<file path="src/rtl/fifo_stream_reader_if.sv">
// Packed-word stream between the FIFO reader and the next stage.
// Master drives word/count/valid, slave returns ready.
interface fifo_stream_reader_if #(
  parameter int DATA_WIDTH = 8,
  parameter int PACK       = 4,
  parameter int LOG_PACK   = 2
);
  logic [DATA_WIDTH*PACK-1:0] out_data;
  logic [LOG_PACK:0]          out_count;
  logic                       out_valid;
  logic                       out_ready;

  modport master (
    output out_data,
    output out_count,
    output out_valid,
    input  out_ready
  );

  modport slave (
    input  out_data,
    input  out_count,
    input  out_valid,
    output out_ready
  );
endinterface

</file>
<file path="src/rtl/fifo_stream_reader.sv">
// Drains a FIFO head, packs PACK entries per word, emits on a stream.
// Flush closes a partial word; unused lanes read as zero.
module fifo_stream_reader #(
  parameter int DATA_WIDTH = 8,
  parameter int PACK       = 4,
  parameter int LOG_PACK   = 2
) (
  input  logic                  clk,
  input  logic                  rst,
  input  logic [DATA_WIDTH-1:0] fifo_data,
  input  logic                  fifo_empty,
  output logic                  fifo_next_read,
  input  logic                  flush,
  output logic                  busy,
  fifo_stream_reader_if.master  out_if
);

  typedef enum logic {
    FILL = 1'b0,
    HOLD = 1'b1
  } state_e;

  localparam logic [LOG_PACK:0] LAST =
    (LOG_PACK+1)'(PACK-1);
  localparam logic [LOG_PACK:0] FULL =
    (LOG_PACK+1)'(PACK);

  state_e state_q, state_d;
  logic [LOG_PACK:0] idx_q, idx_d;
  logic [LOG_PACK:0] cnt_q, cnt_d;
  logic [LOG_PACK:0] eff;
  logic [PACK-1:0][DATA_WIDTH-1:0] lanes_q;
  logic [PACK-1:0][DATA_WIDTH-1:0] lanes_d;
  logic pend_q, pend_d;
  logic pop;
  logic flush_req;

  // Pop only while filling; held words block the FIFO.
  assign pop = (state_q == FILL)
             & ~fifo_empty & ~rst;
  assign fifo_next_read = pop;

  // Lanes valid once the current edge lands.
  assign eff = idx_q
             + {{LOG_PACK{1'b0}}, pop};
  assign flush_req = flush | pend_q;

  // Next-state: lane capture, word close, flush deferral.
  always_comb begin
    state_d = state_q;
    idx_d   = idx_q;
    cnt_d   = cnt_q;
    lanes_d = lanes_q;
    pend_d  = pend_q;
    unique case (state_q)
      FILL: begin
        if (pop) begin
          for (int i = 0; i < PACK; i++) begin
            if (idx_q == (LOG_PACK+1)'(i)) begin
              lanes_d[i] = fifo_data;
            end
          end
          idx_d = eff;
        end
        if (pop && idx_q == LAST) begin
          // A flush on the filling pop is absorbed.
          state_d = HOLD;
          cnt_d   = FULL;
          pend_d  = 1'b0;
        end else if (flush_req && eff != '0) begin
          state_d = HOLD;
          cnt_d   = eff;
          pend_d  = 1'b0;
        end else if (flush_req) begin
          // Nothing to emit: drop it.
          pend_d = 1'b0;
        end
      end
      HOLD: begin
        if (flush) begin
          pend_d = 1'b1;
        end
        if (out_if.out_ready) begin
          state_d = FILL;
          idx_d   = '0;
          lanes_d = '0;
          cnt_d   = '0;
        end
      end
      default: begin
        state_d = FILL;
      end
    endcase
  end

  // State and datapath registers.
  always_ff @(posedge clk or posedge rst) begin
    if (rst) begin
      state_q <= FILL;
      idx_q   <= '0;
      cnt_q   <= '0;
      lanes_q <= '0;
      pend_q  <= 1'b0;
    end else begin
      state_q <= state_d;
      idx_q   <= idx_d;
      cnt_q   <= cnt_d;
      lanes_q <= lanes_d;
      pend_q  <= pend_d;
    end
  end

  assign out_if.out_data  = lanes_q;
  assign out_if.out_count = cnt_q;
  assign out_if.out_valid = (state_q == HOLD);

  assign busy = (idx_q != '0)
              | (state_q == HOLD)
              | pend_q;

endmodule
</file>
<file path="src/flat_wrapper.sv">
// flat-port wrapper written by rule: the top's interface ports become plain ports
module fifo_stream_reader_flat 
#(
  parameter int DATA_WIDTH = 8,
  parameter int PACK       = 4,
  parameter int LOG_PACK   = 2
)
  (clk, rst, fifo_data, fifo_empty, fifo_next_read, flush, busy, out_if_out_data, out_if_out_count, out_if_out_valid, out_if_out_ready);
  fifo_stream_reader_if #(.DATA_WIDTH(DATA_WIDTH), .PACK(PACK), .LOG_PACK(LOG_PACK)) out_if_i ();
  input  logic clk;
  input  logic rst;
  input  logic [DATA_WIDTH-1:0] fifo_data;
  input  logic fifo_empty;
  output logic fifo_next_read;
  input  logic flush;
  output logic busy;
  output wire logic [$bits(out_if_i.out_data)-1:0] out_if_out_data;
  output wire logic [$bits(out_if_i.out_count)-1:0] out_if_out_count;
  output wire logic [$bits(out_if_i.out_valid)-1:0] out_if_out_valid;
  input wire logic [$bits(out_if_i.out_ready)-1:0] out_if_out_ready;
  assign out_if_out_data = out_if_i.out_data;
  assign out_if_out_count = out_if_i.out_count;
  assign out_if_out_valid = out_if_i.out_valid;
  assign out_if_i.out_ready = out_if_out_ready;
  fifo_stream_reader #(.DATA_WIDTH(DATA_WIDTH), .PACK(PACK), .LOG_PACK(LOG_PACK)) u_core (.clk(clk), .rst(rst), .fifo_data(fifo_data), .fifo_empty(fifo_empty), .fifo_next_read(fifo_next_read), .flush(flush), .busy(busy), .out_if(out_if_i));
endmodule
</file>
<file path="config.mk">
export PLATFORM = ihp-sg13g2
export DESIGN_NAME = fifo_stream_reader_flat
export DESIGN_NICKNAME = d
export VERILOG_FILES = /design/src/rtl/fifo_stream_reader_if.sv /design/src/rtl/fifo_stream_reader.sv /design/src/flat_wrapper.sv
export SDC_FILE = /design/constraint.sdc
export NUM_CORES = 1
export LEC_CHECK = 0
export BUFFER_PORTS_ARGS = -buffer_cell sg13g2_buf_2
export CORE_ASPECT_RATIO = 0.5
export CORE_MARGIN = 20
export CORE_UTILIZATION = 45
export CTS_BUF_LIST = sg13g2_buf_16
export CTS_CLUSTER_SIZE = 8
export DETAILED_ROUTE_END_ITERATION = 16
export PLACE_DENSITY = 0.72
export REMOVE_ABC_BUFFERS = 1
export SYNTH_ARGS = -nofsm -noshare
export SYNTH_HDL_FRONTEND = slang
export SYNTH_SLANG_ARGS = --single-unit
</file>
<file path="constraint.sdc">
create_clock -name clk -period 1.3 [get_ports clk]
set_clock_uncertainty 0.1 [all_clocks]
set_input_delay 0.26 -clock clk [delete_from_list [all_inputs] [get_ports clk]]
set_output_delay 0.26 -clock clk [all_outputs]
set_load 0.1 [all_outputs]
</file>
# After elaboration in Yosys (flattened, before gate mapping)

Cells that the tools add are included.

$add $sub $neg: 1
Equal/unequal tests: 12
Muxes and demuxes: 22
Bitwise logic cells: 8
Reductions and logical operators: 12

Operator list:

| operator             | number |
|---|---|
| $mux W32             | 2 |
| $pmux W32 S2         | 1 |
| $mux W8              | 4 |
| $mux W3              | 4 |
| $ne A2 B2 Y1 const B | 6 |
| $pmux W3 S2          | 2 |
| $reduce_and A3 Y1    | 4 |
| $mux W1              | 7 |
| $eq A3 B2 Y1 const B | 2 |
| $reduce_and A2 Y1    | 3 |
| $reduce_bool A3 Y1   | 2 |
| $ne A4 B3 Y1 const B | 1 |
| $pmux W1 S2          | 2 |
| $add A3 B1 Y3        | 1 |
| $eq A3 B1 Y1 const B | 1 |
| $logic_not A3 Y1     | 1 |
| $ne A3 B3 Y1 const B | 1 |
| $not A1 Y1           | 3 |
| $or A1 B1 Y1         | 3 |
| $and A1 B1 Y1        | 2 |
| $logic_and A1 B1 Y1  | 2 |
| $ne A2 B1 Y1 const B | 1 |

Flip-flop bits (word level): 40
Bits of input ports: 13
Output and inout bits: 38
Logic and storage cells: 63

# Depth between registers and ports, before layout

Gate-level depths: netlist (run 1).

Word-level depth: 9
Depth in mapped cells: 8

# Worst setup path before layout (run 1)

No wires, ideal clock.

Kind: reg2out
From: register u_core.state_q (netlist: u_core.out_if.out_valid)
To: output busy
Arrival: 1485 ps
Setup slack: -545 ps
Stages on the path, launching flop included: 5
Path buffers: 2
Path through: dfrbpq_1 -> buf_4 -> buf_1 -> inv_1 -> nand3_1

Cells in the longest elaborated chain, start to end: 2

RTL lines:

| element                | RTL line                  | source |
|---|---|---|
| from (decl)            | fifo_stream_reader.sv:28  | `state_e state_q, state_d;` |
| from (signal assigned) | fifo_stream_reader.sv:105 | `state_q <= state_d;` |
| $or A1 B1 Y1           | fifo_stream_reader.sv:118 | `\| (state_q == HOLD)` |
| $or A1 B1 Y1           | fifo_stream_reader.sv:119 | `\| pend_q;` |
| to (decl)              | flat_wrapper.sv:16        | `output logic busy;` |

No other way between the ends.

# Worst setup path in the final report (run 1)

From: register u_core.idx_q[2]
To: output busy

Cells in the longest elaborated chain, start to end: 3

RTL lines:

| element                | RTL line                  | source |
|---|---|---|
| from (decl)            | fifo_stream_reader.sv:29  | `logic [LOG_PACK:0] idx_q, idx_d;` |
| from (signal assigned) | fifo_stream_reader.sv:106 | `idx_q <= idx_d;` |
| $reduce_bool A3 Y1     | fifo_stream_reader.sv:117 | `assign busy = (idx_q != '0)` |
| $or A1 B1 Y1           | fifo_stream_reader.sv:118 |  |
| $or A1 B1 Y1           | fifo_stream_reader.sv:119 |  |

No other way between the ends.

==> key figures, run 1 <==
Pwr
  – Pwr dens: 1560 mW/mm^2
  – Seq pwr share: roughly 36%
  – Cell leakage power: 193 nW
  – Psw: about 3 mW
  – Int Pwr: approximately 4.3 mW
  – Sw frac: approximately two fifths
  – Clock share of power: a little under a fifth
  – Worst VDD drop: ~25 mV
  – Final Power: between 7 and 8 mW
  – Combinational power share: roughly 45%

CTS
  – Worst-path clk slew: approximately 0.02 ns
  – Longest Clk Path Bufs: 2
  – Worst-Skew Late Latency: 0.16 ns
  – Htree depth: 3
  – Hold buffer count at cts: 0
  – Sinks on Clock Net: 40
  – CTS tree: done
  – CTS Buf Count: 9
  – Root Buffer: buf_16

Critical path
  – Max FO, Critical Path: 8
  – WP data arrival: 0.88 ns
  – FF-to-FF path depth: 5
  – Critical Path Sink: busy
  – CP Cell Sequence: nor3_2 > nand3_1 > buf_16
  – R2r setup slk: about 0.080 ns
  – CP max stage delay: ~0.24 ns
  – CP Launch Point: u_core.idx_q[2]
  – CP Class: register to output pin
  – Crit. End Element: output pin
  – Slowest-stage cell, CP: dfrbpq_1
  – Reg2Reg Capture Point: u_core.out_if.out_data[24]
  – Critical R2R Launch: u_core.idx_q[1]
  – Critical path required time: around 0.94 ns
  – Crit start category: register

Final layout
  – Post-route cell area: roughly 0.0047 sq mm
  – Area of the multi-input gates: ~0.0014 sq mm
  – Core Util, Final: between 60% and 70%
  – Area growth syn-to-layout: 31.3%
  – Nets@finish: 284
  – FF/Latch Area: about 0.0020 sq mm
  – Post-route insts no fill: around 270
  – Share of layout cells above drive strength 1: 29.4%
  – # diodes: 0
  – Layout fillers: about 330

Floorplan
  – Io pins: 51
  – CORE AREA: ~0.0071 sq mm
  – Die area: about 0.017 sq mm
  – Rows: 15
  – Die Ht: about 100 um
  – Num tapcells: 0
  – Starting Density: 50.2%
  – Die X: 166 um

Timing
  – Slew @ Worst Pin: between 0.2 and 0.25 ns
  – Headroom to the max-slew limit: about nine tenths
  – Setup violations, final: 0
  – Max Slew Vio Count: 0
  – Max-fanout violation count: 0
  – Final setup TNS: 0 ns
  – Final period utilization: roughly 95%
  – Achievable Freq: 0.806 GHz
  – Final worst slack: 0.0590 ns
  – Clock period minus worst slack: between 1 and 1.5 ns
  – RSZ-0062 raised after global routing: false
  – Hold_ws: 0.179 ns
  – Final hold violations: 0

GRT
  – Initial antenna violation count: 0
  – Pin count of the biggest net entering global routing: 9
  – Global-route wire length before repair: roughly 12000 um
  – GR Overflow Total: 0
  – Vias in the first global route: around 1700
  – GRT Overall Usage: under 10%

Logic synthesis
  – Seq/Total Area, Yosys: ~55%
  – XOR/XNOR share of the synthesized area: less than 1%
  – Simple-gate share of the synthesized area: between 15 and 20%
  – Post-Syn Area: 0.00356 sq mm
  – Main combinational cell family by area after synthesis: simple AND/OR/NAND/NOR gates
  – Yosys reg bits: 40
  – Synth Warn #: 1
  – Post-Synthesis Cells: about 190
  – Distinct cells, synth: 26
  – Post-synthesis mux area share: roughly a tenth
  – Post-Synthesis Mean Instance Area: 18.9 sq um
  – Compound-Gate Fraction of Synth Area: a little over a tenth

Drt
  – Number of routed nets with antenna violations: 0
  – WL final: around 7600 um
  – Wire length on Metal4: around 140 um
  – Metal3 WL post-DR: 3270 um
  – Detailed-route DRC error count: 0
  – Metal2 wire length: 4150 um
  – Drt wl/cell: 28.1 um
  – First-pass detailed-route iteration total: 4
  – Vias post-DR: between 1500 and 2000
  – Vias per cell: between 6 and 7
  – Initial drt markers: 163

Min path
  – Hold WC Path Type: input pin to register

Place
  – IO Port Bufs: 50
  – Placed instance count: around 260
  – Detailed placer's ending HPWL: approximately 6000 um
  – Post-Place Worst Slack: -0.0173 ns
  – DP Area: about 0.0043 sq mm
  – GPL Wtd Cong: between 0.5 and 0.6

Outcome
  – Status: completed

Run
  – Max-cap viol count: 0
[synthesized netlist by cell type (all sizes together)]
cell type	number	area [sq um]
o21ai	21	191
nand2	14	102
and4	6	87.1
buf	13	161
a22oi	3	32.5
nand3	11	99.8
nor4	2	21.8
nand2b	1	9.07
or3	2	25.4
mux2	21	381
a221oi	1	14.5
or2	2	18.1
a21oi	8	72.6
and3	1	12.7
nor2b	8	72.6
nor3	5	45.4
inv	11	65.3
xnor2	2	29.0
and2	4	36.3
dfrbpq	40	1960
nor2	7	50.8
a21o	6	76.2
[final cells by class]
cell class	count	area share, %
Inverter	11	1.40
Sequential cell	40	41.9
Timing Repair Buffer	84	18.4
Multi-Input combinational cell	125	29.6
Clock buffer	9	8.72
[layout by cell type (no fill, tap or decap), drive strengths merged, types with 3 or more instances in the layout]
cell type / count
mux2: 21
nand3: 11
dfrbpq: 40
nor3: 5
nor2b: 8
nor2: 7
a21oi: 8
a21o: 6
and2: 4
and4: 6
a22oi: 3
inv: 11
buf: 93
nand2: 14
o21ai: 21
[power groups by stage]
stage	combinational (mW)	clock (mW)	sequential, mW
final	3.29	1.38	2.64
after global routing	3.45	1.45	2.68
after CTS	3.31	1.40	2.64
after detailed placement	3.29	0	2.64
after global placement	3.25	0	2.63
after floorplan	0.801	0	4.24
[worst min-delay path by stage]
stage | start | endpoint | depth (start not counted)
5_1_grt | fifo_data[2] | u_core.out_if.out_data[26] | 3
2_1_floorplan | u_core.idx_q[2] | u_core.idx_q[2] | 2
3_3_place_gp | u_core.out_if.out_data[14] | u_core.out_if.out_data[14] | 2
4_1_cts | fifo_data[4] | u_core.out_if.out_data[28] | 3
6_report | fifo_data[1] | u_core.out_if.out_data[25] | 3
3_5_place_dp | u_core.out_if.out_data[6] | u_core.out_if.out_data[6] | 2
[cell families after synthesis]
group,count (synthesis)
XOR/XNOR,2
AND/OR/NAND/NOR,63
flip-flops,40
buffers and inverters,24
AO/OA/AOI/OAI,39
multiplexers,21
[routing by layer]
layer | share of wire, % | GRT usage, % | up-vias
Metal5 | 0 | 0 | -
Metal4 | 1.8 | 0 | 0
Metal3 | 43 | 9.67 | 38
Metal2 | 55 | 16.0 | 769
Metal1 | - | - | 856
[sequential cells by signal, summed over array words and instances (netlist names)]
| register | flops |
|---|---|
| u_core.out_if.out_data | 32 |
| u_core.out_if.out_valid | 1 |
| u_core.pend_q | 1 |
| u_core.out_if.out_count | 3 |
| u_core.idx_q | 3 |
[worst max-delay path, delay by kind of cell (launching register included)]
family / cells / cell delay [ns]
AND/OR/NAND/NOR: 2 / 0.34
flip-flops: 1 / 0.24
buffers and inverters: 1 / 0.14
[what timing repair did]
item,in CTS,in global routing
setup endpoints to repair,2,1
gates resized for setup,1,2
pin swaps,1,0
setup buffers,0,0
(Power assumes the default switching activity.)
==> run 2, diff against run 1 <==
Settings changed: ABC_AREA set to 1, CORE_ASPECT_RATIO 0.5 to unset, PLACE_DENSITY 0.72 to 0.74.
==> run 2 against run 1 <==
Effect of this change: via count fell by 15%; largest cell class unchanged; routed wire length fell by 19%; cell count fell by 8.6%; critical endpoint unchanged; non-clock buffer count fell by 13; synthesized area fell by 13%; combinational power fell by 21%; synthesized cell count fell by 9.0%; largest power group unchanged.
==> key figures, run 2 <==
Min path
  – Min-delay src: out_if_out_ready (was fifo_data[1])
  – Hold WC Path Type: input pin to register (unchanged)

Floorplan
  – Starting Density: 47.3% (was 50.2%)
  – Die X: 123 um (was 166 um)
  – Io pins: 51 (unchanged)
  – Die area: 0.0151 sq mm (was 0.0171 sq mm)
  – CORE AREA: 0.00655 sq mm (was 0.00710 sq mm)
  – Die Ht: 123 um (was 103 um)
  – Rows: 21 (was 15)
  – Num tapcells: 0 (unchanged)

Critical path
  – Max FO, Critical Path: 7 (was 8)
  – Reg2Reg Capture Point: u_core.out_if.out_count[2] (was u_core.out_if.out_data[24])
  – WP data arrival: 0.85 ns (was 0.88 ns)
  – Critical path required time: 0.94 ns (about the same)
  – Crit. End Element: output pin (unchanged)
  – Crit start category: register (unchanged)
  – CP Launch Point: u_core.idx_q[0] (was u_core.idx_q[2])
  – Critical R2R Launch: u_core.out_if.out_valid (was u_core.idx_q[1])
  – CP Class: register to output pin (unchanged)
  – Critical Path Sink: busy (unchanged)
  – R2r setup slk: 0.11 ns (was 0.08 ns)
  – FF-to-FF path depth: 8 (was 5)

Pwr
  – Cell leakage power: 186 nW (was 193 nW)
  – Combinational power share: 40.3% (was 45.0%)
  – Sw frac: 40.1% (was 41.0%)
  – Psw: 2.58 mW (was 2.99 mW)
  – Worst VDD drop: 8.93 mV (was 24.8 mV)
  – Seq pwr share: 38.3% (was 36.1%)
  – Int Pwr: 3.85 mW (was 4.32 mW)
  – Pwr dens: 1580 mW/mm^2 (was 1560 mW/mm^2)
  – Clock share of power: 21.4% (was 19.0%)

Timing
  – Achievable Freq: 0.828 GHz (was 0.806 GHz)
  – Final period utilization: 92.9% (was 95.5%)
  – Max Slew Vio Count: 0 (unchanged)
  – Headroom to the max-slew limit: 91.1% (about the same)
  – Clock period minus worst slack: 1.21 ns (was 1.24 ns)
  – Setup violations, final: 0 (unchanged)
  – Final hold violations: 0 (unchanged)
  – RSZ-0062 raised after global routing: false (unchanged)
  – Final setup TNS: 0 ns (unchanged)
  – Slew @ Worst Pin: 0.224 ns (was 0.223 ns)
  – Max-fanout violation count: 0 (unchanged)

CTS
  – CTS tree: done (unchanged)
  – Htree depth: 3 (unchanged)
  – CTS Buf Count: 9 (unchanged)
  – Worst-Skew Late Latency: 0.16 ns (about the same)
  – Root Buffer: buf_16 (unchanged)
  – Postcts setup bufs: 0 (unchanged)
  – Sinks on Clock Net: 40 (unchanged)
  – Post-CTS Resized: 0 (was 1)
  – Hold buffer count at cts: 0 (unchanged)
  – Longest Clk Path Bufs: 2 (unchanged)
  – Worst-path clk slew: 0.02 ns (about the same)

Drt
  – First-pass detailed-route iteration total: 4 (unchanged)
  – Number of routed nets with antenna violations: 0 (unchanged)
  – Initial drt markers: 48 (was 163)
  – Detailed-route DRC error count: 0 (unchanged)
  – Metal3 WL post-DR: 2980 um (was 3270 um)
  – Wire length on Metal4: 51 um (was 136 um)
  – Drt wl/cell: 24.8 um (was 28.1 um)
  – Metal2 wire length: 3080 um (was 4150 um)
  – Vias per cell: 5.74 (was 6.18)
  – Vias post-DR: 1411 (was 1663)
  – WL final: 6110 um (was 7550 um)

Final layout
  – Post-route cell area: 0.00409 sq mm (was 0.00468 sq mm)
  – Commonest non-fill, non-tap cell in the layout: buf_2 (unchanged)
  – Area growth syn-to-layout: 31.9% (was 31.3%)
  – # diodes: 0 (unchanged)
  – Nets@finish: 261 (was 284)
  – Most frequent cells in the layout: buf_2 (51), nand2_1 (45), dfrbpq_1 (40), o21ai_1 (38), buf_1 (19) (was buf_2 (60), dfrbpq_1 (40), o21ai_1 (21), mux2_1 (21), buf_1 (16))
  – Share of layout cells above drive strength 1: 29.7% (was 29.4%)
  – Max FFs per register: 32 (unchanged)

GRT
  – GR Overflow Total: 0 (unchanged)
  – GRT Overall Usage: 5.57% (was 6.21%)
  – Initial antenna violation count: 0 (unchanged)
  – Global-route wire length before repair: 9470 um (was 11700 um)
  – Pin count of the biggest net entering global routing: 9 (unchanged)
  – Vias in the first global route: 1497 (was 1721)

Logic synthesis
  – Area leader, netlist: dfrbpq_1 (unchanged)
  – Synth Warn #: 1 (unchanged)
  – Post-Synthesis Mean Instance Area: 18.0 sq um (was 18.9 sq um)
  – Synth top area cells: dfrbpq_1 (63%), o21ai_1 (11%), nand2_1 (11%) (was dfrbpq_1 (55%), mux2_1 (11%), o21ai_1 (5.3%))
  – Most common cell in the netlist: nand2_1 (was dfrbpq_1)
  – Post-Syn Area: 0.00310 sq mm (was 0.00356 sq mm)
  – Seq/Total Area, Yosys: 63.3% (was 55.0%)
  – Yosys reg bits: 40 (unchanged)
  – Post-Synthesis Cells: 172 (was 189)
  – Distinct cells, synth: 20 (was 26)
  – Ys flop type: dfrbpq_1 (unchanged)
  – Yosys top cell area share: 63.3% (was 55.0%)
  – Commonest cells post-synth: nand2_1 (46), dfrbpq_1 (40), o21ai_1 (38) (was dfrbpq_1 (40), mux2_1 (21), o21ai_1 (21))

Run
  – Max-cap viol count: 0 (unchanged)

Outcome
  – Status: completed (unchanged)

Place
  – IO Port Bufs: 50 (unchanged)
  – GPL Wtd Cong: 0.538 (was 0.503)
  – DP Area: 0.00367 sq mm (was 0.00427 sq mm)
  – Detailed placer's ending HPWL: 4770 um (was 6000 um)
==> run 2: worst min path at each step <==
stage          slack [ns]  cells after the start                          to
2_1_floorplan        0.21                      2             u_core.idx_q[2]
3_3_place_gp         0.18                      2   u_core.out_if.out_data[0]
3_5_place_dp         0.18                      2  u_core.out_if.out_data[20]
4_1_cts              0.15                      2     u_core.out_if.out_valid
5_1_grt              0.15                      2     u_core.out_if.out_valid
6_report             0.16                      2     u_core.out_if.out_valid
==> run 2: cells by family after synthesis <==
logic type	synth area share, %
xor+xnor	0.469
buf+inv	3.69
simple gates	20.0
compound gates	12.5
flops	63.3
==> run 2: worst max-delay path, stage by stage, from the launching register on <==
cell and delay, ns:
dfrbpq_1 0.23, inv_1 0.09, nand2_1 0.08, nor2_1 0.09, nand2_2 0.09, buf_16 0.11
==> run 2: per-stage QoR <==
stage | setup slack [ns] | power, mW | util [%] | cells | hold WS [ns]
3_3_place_gp | 0.128 | 5.04 | 56.1 | 237 | 0.176
6_report | 0.0921 | 6.44 | 62.3 | 246 | 0.164
5_1_grt | 0.0324 | 6.66 | 62.3 | 246 | 0.155
2_1_floorplan | -1.03 | 4.38 | - | 166 | 0.214
4_1_cts | 0.0292 | 6.47 | 62.3 | 246 | 0.151
3_5_place_dp | 0.0793 | 5.07 | 56.1 | 237 | 0.181
==> run 2: power groups by stage <==
stage                     Clock (mW)  Sequential, mW  Combinational (mW)
final                           1.38            2.47                2.59
after global routing            1.43            2.51                2.72
after CTS                       1.39            2.47                2.60
after detailed placement           0            2.48                2.59
after global placement             0            2.47                2.57
after floorplan                    0            3.71               0.672
==> run 2: area by class of cell <==
cell class / count / area [sq um]
inverters: 7 / 45.4
repair buffers: 71 / 646
fillers: 329 / 2470
clock buffers: 9 / 408
flip-flops and latches: 40 / 1960
multi-input cells: 119 / 1030
==> run 2: per-layer routing <==
layer | track usage, % | vias to the layer above | share of wire [%]
Metal5 | 0 | - | 0
Metal4 | 0 | 0 | 0.84
Metal3 | 9.53 | 18 | 49
Metal2 | 13.2 | 632 | 50
Metal1 | - | 761 | -
==> run 3, diff against run 2 <==
Clock period 1.3 ns to 1.1 ns, I/O delays scaled along.
==> run 3 against run 2 <==
Effect of this change: the flow now finishes with violations (negative setup slack); routed wire length up 10%; clock-buffer cell count unchanged; clock power up 18%; non-clock buffer count rose by 21; setup slack got worse by 0.12 ns; largest power group unchanged; register-to-register slack lost 0.14 ns; via count increased by 7.2%; first-iteration DRC count grew 77%; worst hold slack worse by 0.053 ns; total power increased by 25%.
==> key figures, run 3 (synthesized netlist as in run 2, its figures left out) <==
Floorplan
  – Starting Density: 47.3% (unchanged)
  – Rows: 21 (unchanged)
  – Die X: 123 um (unchanged)
  – Num tapcells: 0 (unchanged)
  – Die area: 0.0151 sq mm (unchanged)
  – CORE AREA: 0.00655 sq mm (unchanged)
  – Die Ht: 123 um (unchanged)
  – Io pins: 51 (unchanged)

Timing
  – Achievable Freq: between 0.8 and 0.9 GHz
  – Slew @ Worst Pin: 0.229 ns (was 0.224 ns)
  – Max Slew Vio Count: 0 (unchanged)
  – Setup violations, final: 8 (was 0)
  – Headroom to the max-slew limit: 90.9% (was 91.1%)
  – Final worst slack: -0.0315 ns (was 0.0921 ns)
  – Max-fanout violation count: 0 (unchanged)
  – Final period utilization: 103%
  – Hold_ws: 0.111 ns (was 0.164 ns)
  – Final setup TNS: -0.0850 ns (was 0 ns)
  – Final hold violations: 0 (unchanged)
  – RSZ-0062 raised after global routing: true (was false)
  – Clock period minus worst slack: between 1 and 1.5 ns

Final layout
  – Most frequent cells in the layout: buf_2 (53), nand2_1 (42), o21ai_1 (38), dfrbpq_1 (38), buf_1 (25) (was buf_2 (51), nand2_1 (45), dfrbpq_1 (40), o21ai_1 (38), buf_1 (19))
  – Post-route insts no fill: 267 (was 246)
  – # diodes: 0 (unchanged)
  – Share of layout cells above drive strength 1: 37.1% (was 29.7%)
  – Area growth syn-to-layout: 43.8% (was 31.9%)
  – Commonest non-fill, non-tap cell in the layout: buf_2 (unchanged)
  – Nets@finish: 282 (was 261)
  – Max FFs per register: 32 (unchanged)

Min path
  – Min-delay src: out_if_out_ready (unchanged)
  – Worst hold endpoint: u_core.out_if.out_valid (unchanged)
  – Min-Delay Path Depth: 2 (unchanged)
  – Hold WC Path Type: input pin to register (unchanged)

GRT
  – GR Overflow Total: 0 (unchanged)
  – Pin count of the biggest net entering global routing: 9 (unchanged)
  – GRT Overall Usage: 6.10% (was 5.57%)
  – Vias in the first global route: 1565 (was 1497)
  – Global-route wire length before repair: 10200 um (was 9470 um)
  – Initial antenna violation count: 0 (unchanged)

Drt
  – Detailed-route DRC error count: 0 (unchanged)
  – Vias per cell: 5.66 (was 5.74)
  – Metal2 wire length: 3590 um (was 3080 um)
  – WL final: 6730 um (was 6110 um)
  – Vias post-DR: 1512 (was 1411)
  – Metal3 WL post-DR: 3040 um (was 2980 um)
  – Drt wl/cell: 25.2 um (was 24.8 um)
  – First-pass detailed-route iteration total: 4 (unchanged)
  – Initial drt markers: 85 (was 48)
  – Wire length on Metal4: 92 um (was 51 um)
  – Number of routed nets with antenna violations: 0 (unchanged)

Critical path
  – CP Class: register to register (was register to output pin)
  – Critical R2R Launch: u_core.out_if.out_valid (unchanged)
  – CP Cell Sequence: nor2_2 > nand4_1 > buf_1 > a21oi_2 > nand2_2 > buf_1 > nand3_1 > nand2_1 (was inv_1 > nand2_1 > nor2_1 > nand2_2 > buf_16)
  – R2r setup slk: -0.03 ns (was 0.11 ns)
  – Crit path top cell by count: buf_1
  – Crit. End Element: register (was output pin)
  – Critical path required time: 1.03 ns (was 0.94 ns)
  – Slowest-stage cell, CP: dfrbpq_2 (was dfrbpq_1)
  – CP max stage delay: 0.20 ns (was 0.23 ns)
  – WP data arrival: 1.06 ns (was 0.85 ns)
  – WP buf/inv: 2 (unchanged)
  – Max FO, Critical Path: 5 (was 7)
  – Reg2Reg Capture Point: u_core.out_if.out_count[1] (was u_core.out_if.out_count[2])
  – FF-to-FF path depth: 8 (unchanged)
  – Delay-heaviest family, CP: simple AND/OR/NAND/NOR gates (unchanged)
  – Crit start category: register (unchanged)

Pwr
  – Cell leakage power: 167 nW (was 186 nW)
  – Final Power: 8.01 mW (was 6.44 mW)
  – Worst VDD drop: 19.0 mV (was 8.93 mV)
  – Pwr dens: 1800 mW/mm^2 (was 1580 mW/mm^2)

CTS
  – Htree depth: 3 (unchanged)
  – CTS Buf Count: 9 (unchanged)
  – Worst-Skew Late Latency: 0.16 ns (about the same)
  – Hold buffer count at cts: 0 (unchanged)
  – Worst-path clk slew: 0.02 ns (about the same)
  – Sinks on Clock Net: 40 (unchanged)
  – CTS tree: done (unchanged)
  – Longest Clk Path Bufs: 2 (unchanged)
  – Root Buffer: buf_16 (unchanged)

Place
  – Placed instance count: 245 (was 237)
  – GPL Wtd Cong: 0.543 (was 0.538)
  – Post-Place Worst Slack: -0.0582 ns (was 0.0793 ns)
  – Detailed placer's ending HPWL: 5030 um (was 4770 um)
  – IO Port Bufs: 50 (unchanged)

Outcome
  – Failing checks: negative setup slack
  – Status: complete, but fails checks (was completed)

Run
  – Max-cap viol count: 0 (unchanged)
==> run 3: power by group <==
group / internal [mW] / total (mW) / switching, mW
sequential: 2.72 / 2.92 / 0.207
combinational: 0.942 / 3.46 / 2.52
clock: 1.19 / 1.63 / 0.441
==> run 3: worst max path at each step <==
| stage | end | start | cells past startpoint | slack [ns] |
|---|---|---|---|---|
| 2_1_floorplan | u_core.out_if.out_count[0] | u_core.out_if.out_valid | 7 | -1.23 |
| 3_3_place_gp | u_core.out_if.out_count[0] | fifo_empty | 9 | -0.02 |
| 3_5_place_dp | u_core.out_if.out_count[1] | fifo_empty | 9 | -0.06 |
| 4_1_cts | busy | u_core.idx_q[0] | 5 | 0.002 |
| 5_1_grt | u_core.out_if.out_count[1] | u_core.out_if.out_valid | 8 | -0.11 |
| 6_report | u_core.out_if.out_count[1] | u_core.out_if.out_valid | 8 | -0.03 |
==> run 3: worst reg2reg max path, stage delays in order (launching register included) <==
cell	delay [ns]
dfrbpq_2	0.20
nor2_2	0.09
nand4_1	0.17
buf_1	0.12
a21oi_2	0.07
nand2_2	0.07
buf_1	0.08
nand3_1	0.04
nand2_1	0.07
==> run 3: timing repair <==
| action | CTS | global route |
|---|---|---|
| gates resized for setup | 6 | 13 |
| setup buffers | 3 | 10 |
| endpoints found under the setup margin | 9 | 30 |
| pin swaps | 2 | 6 |
==> run 3: metrics by stage <==
step | utilization (%) | cell area, sq um
floorplan | - | 3030
global placement | 59.0 | 3860
detailed placement | 59.0 | 3860
CTS | 65.8 | 4310
global route | 67.9 | 4450
finish | 67.9 | 4450
==> run 3: area by class of cell <==
cell class              count  area (sq um)
multi-input cells         119          1050
clock buffers               9           408
fillers                   320          2100
repair buffers             92           978
inverters                   7          49.0
flip-flops and latches     40          1960
==> run 3: per-layer routing <==
layer | global-route usage [%] | vias up | part of all wire, %
Metal4 | 0.0618 | 4 | 1.4
Metal5 | 0 | - | 0.074
Metal2 | 15.4 | 678 | 53
Metal1 | - | 804 | -
Metal3 | 9.64 | 26 | 45
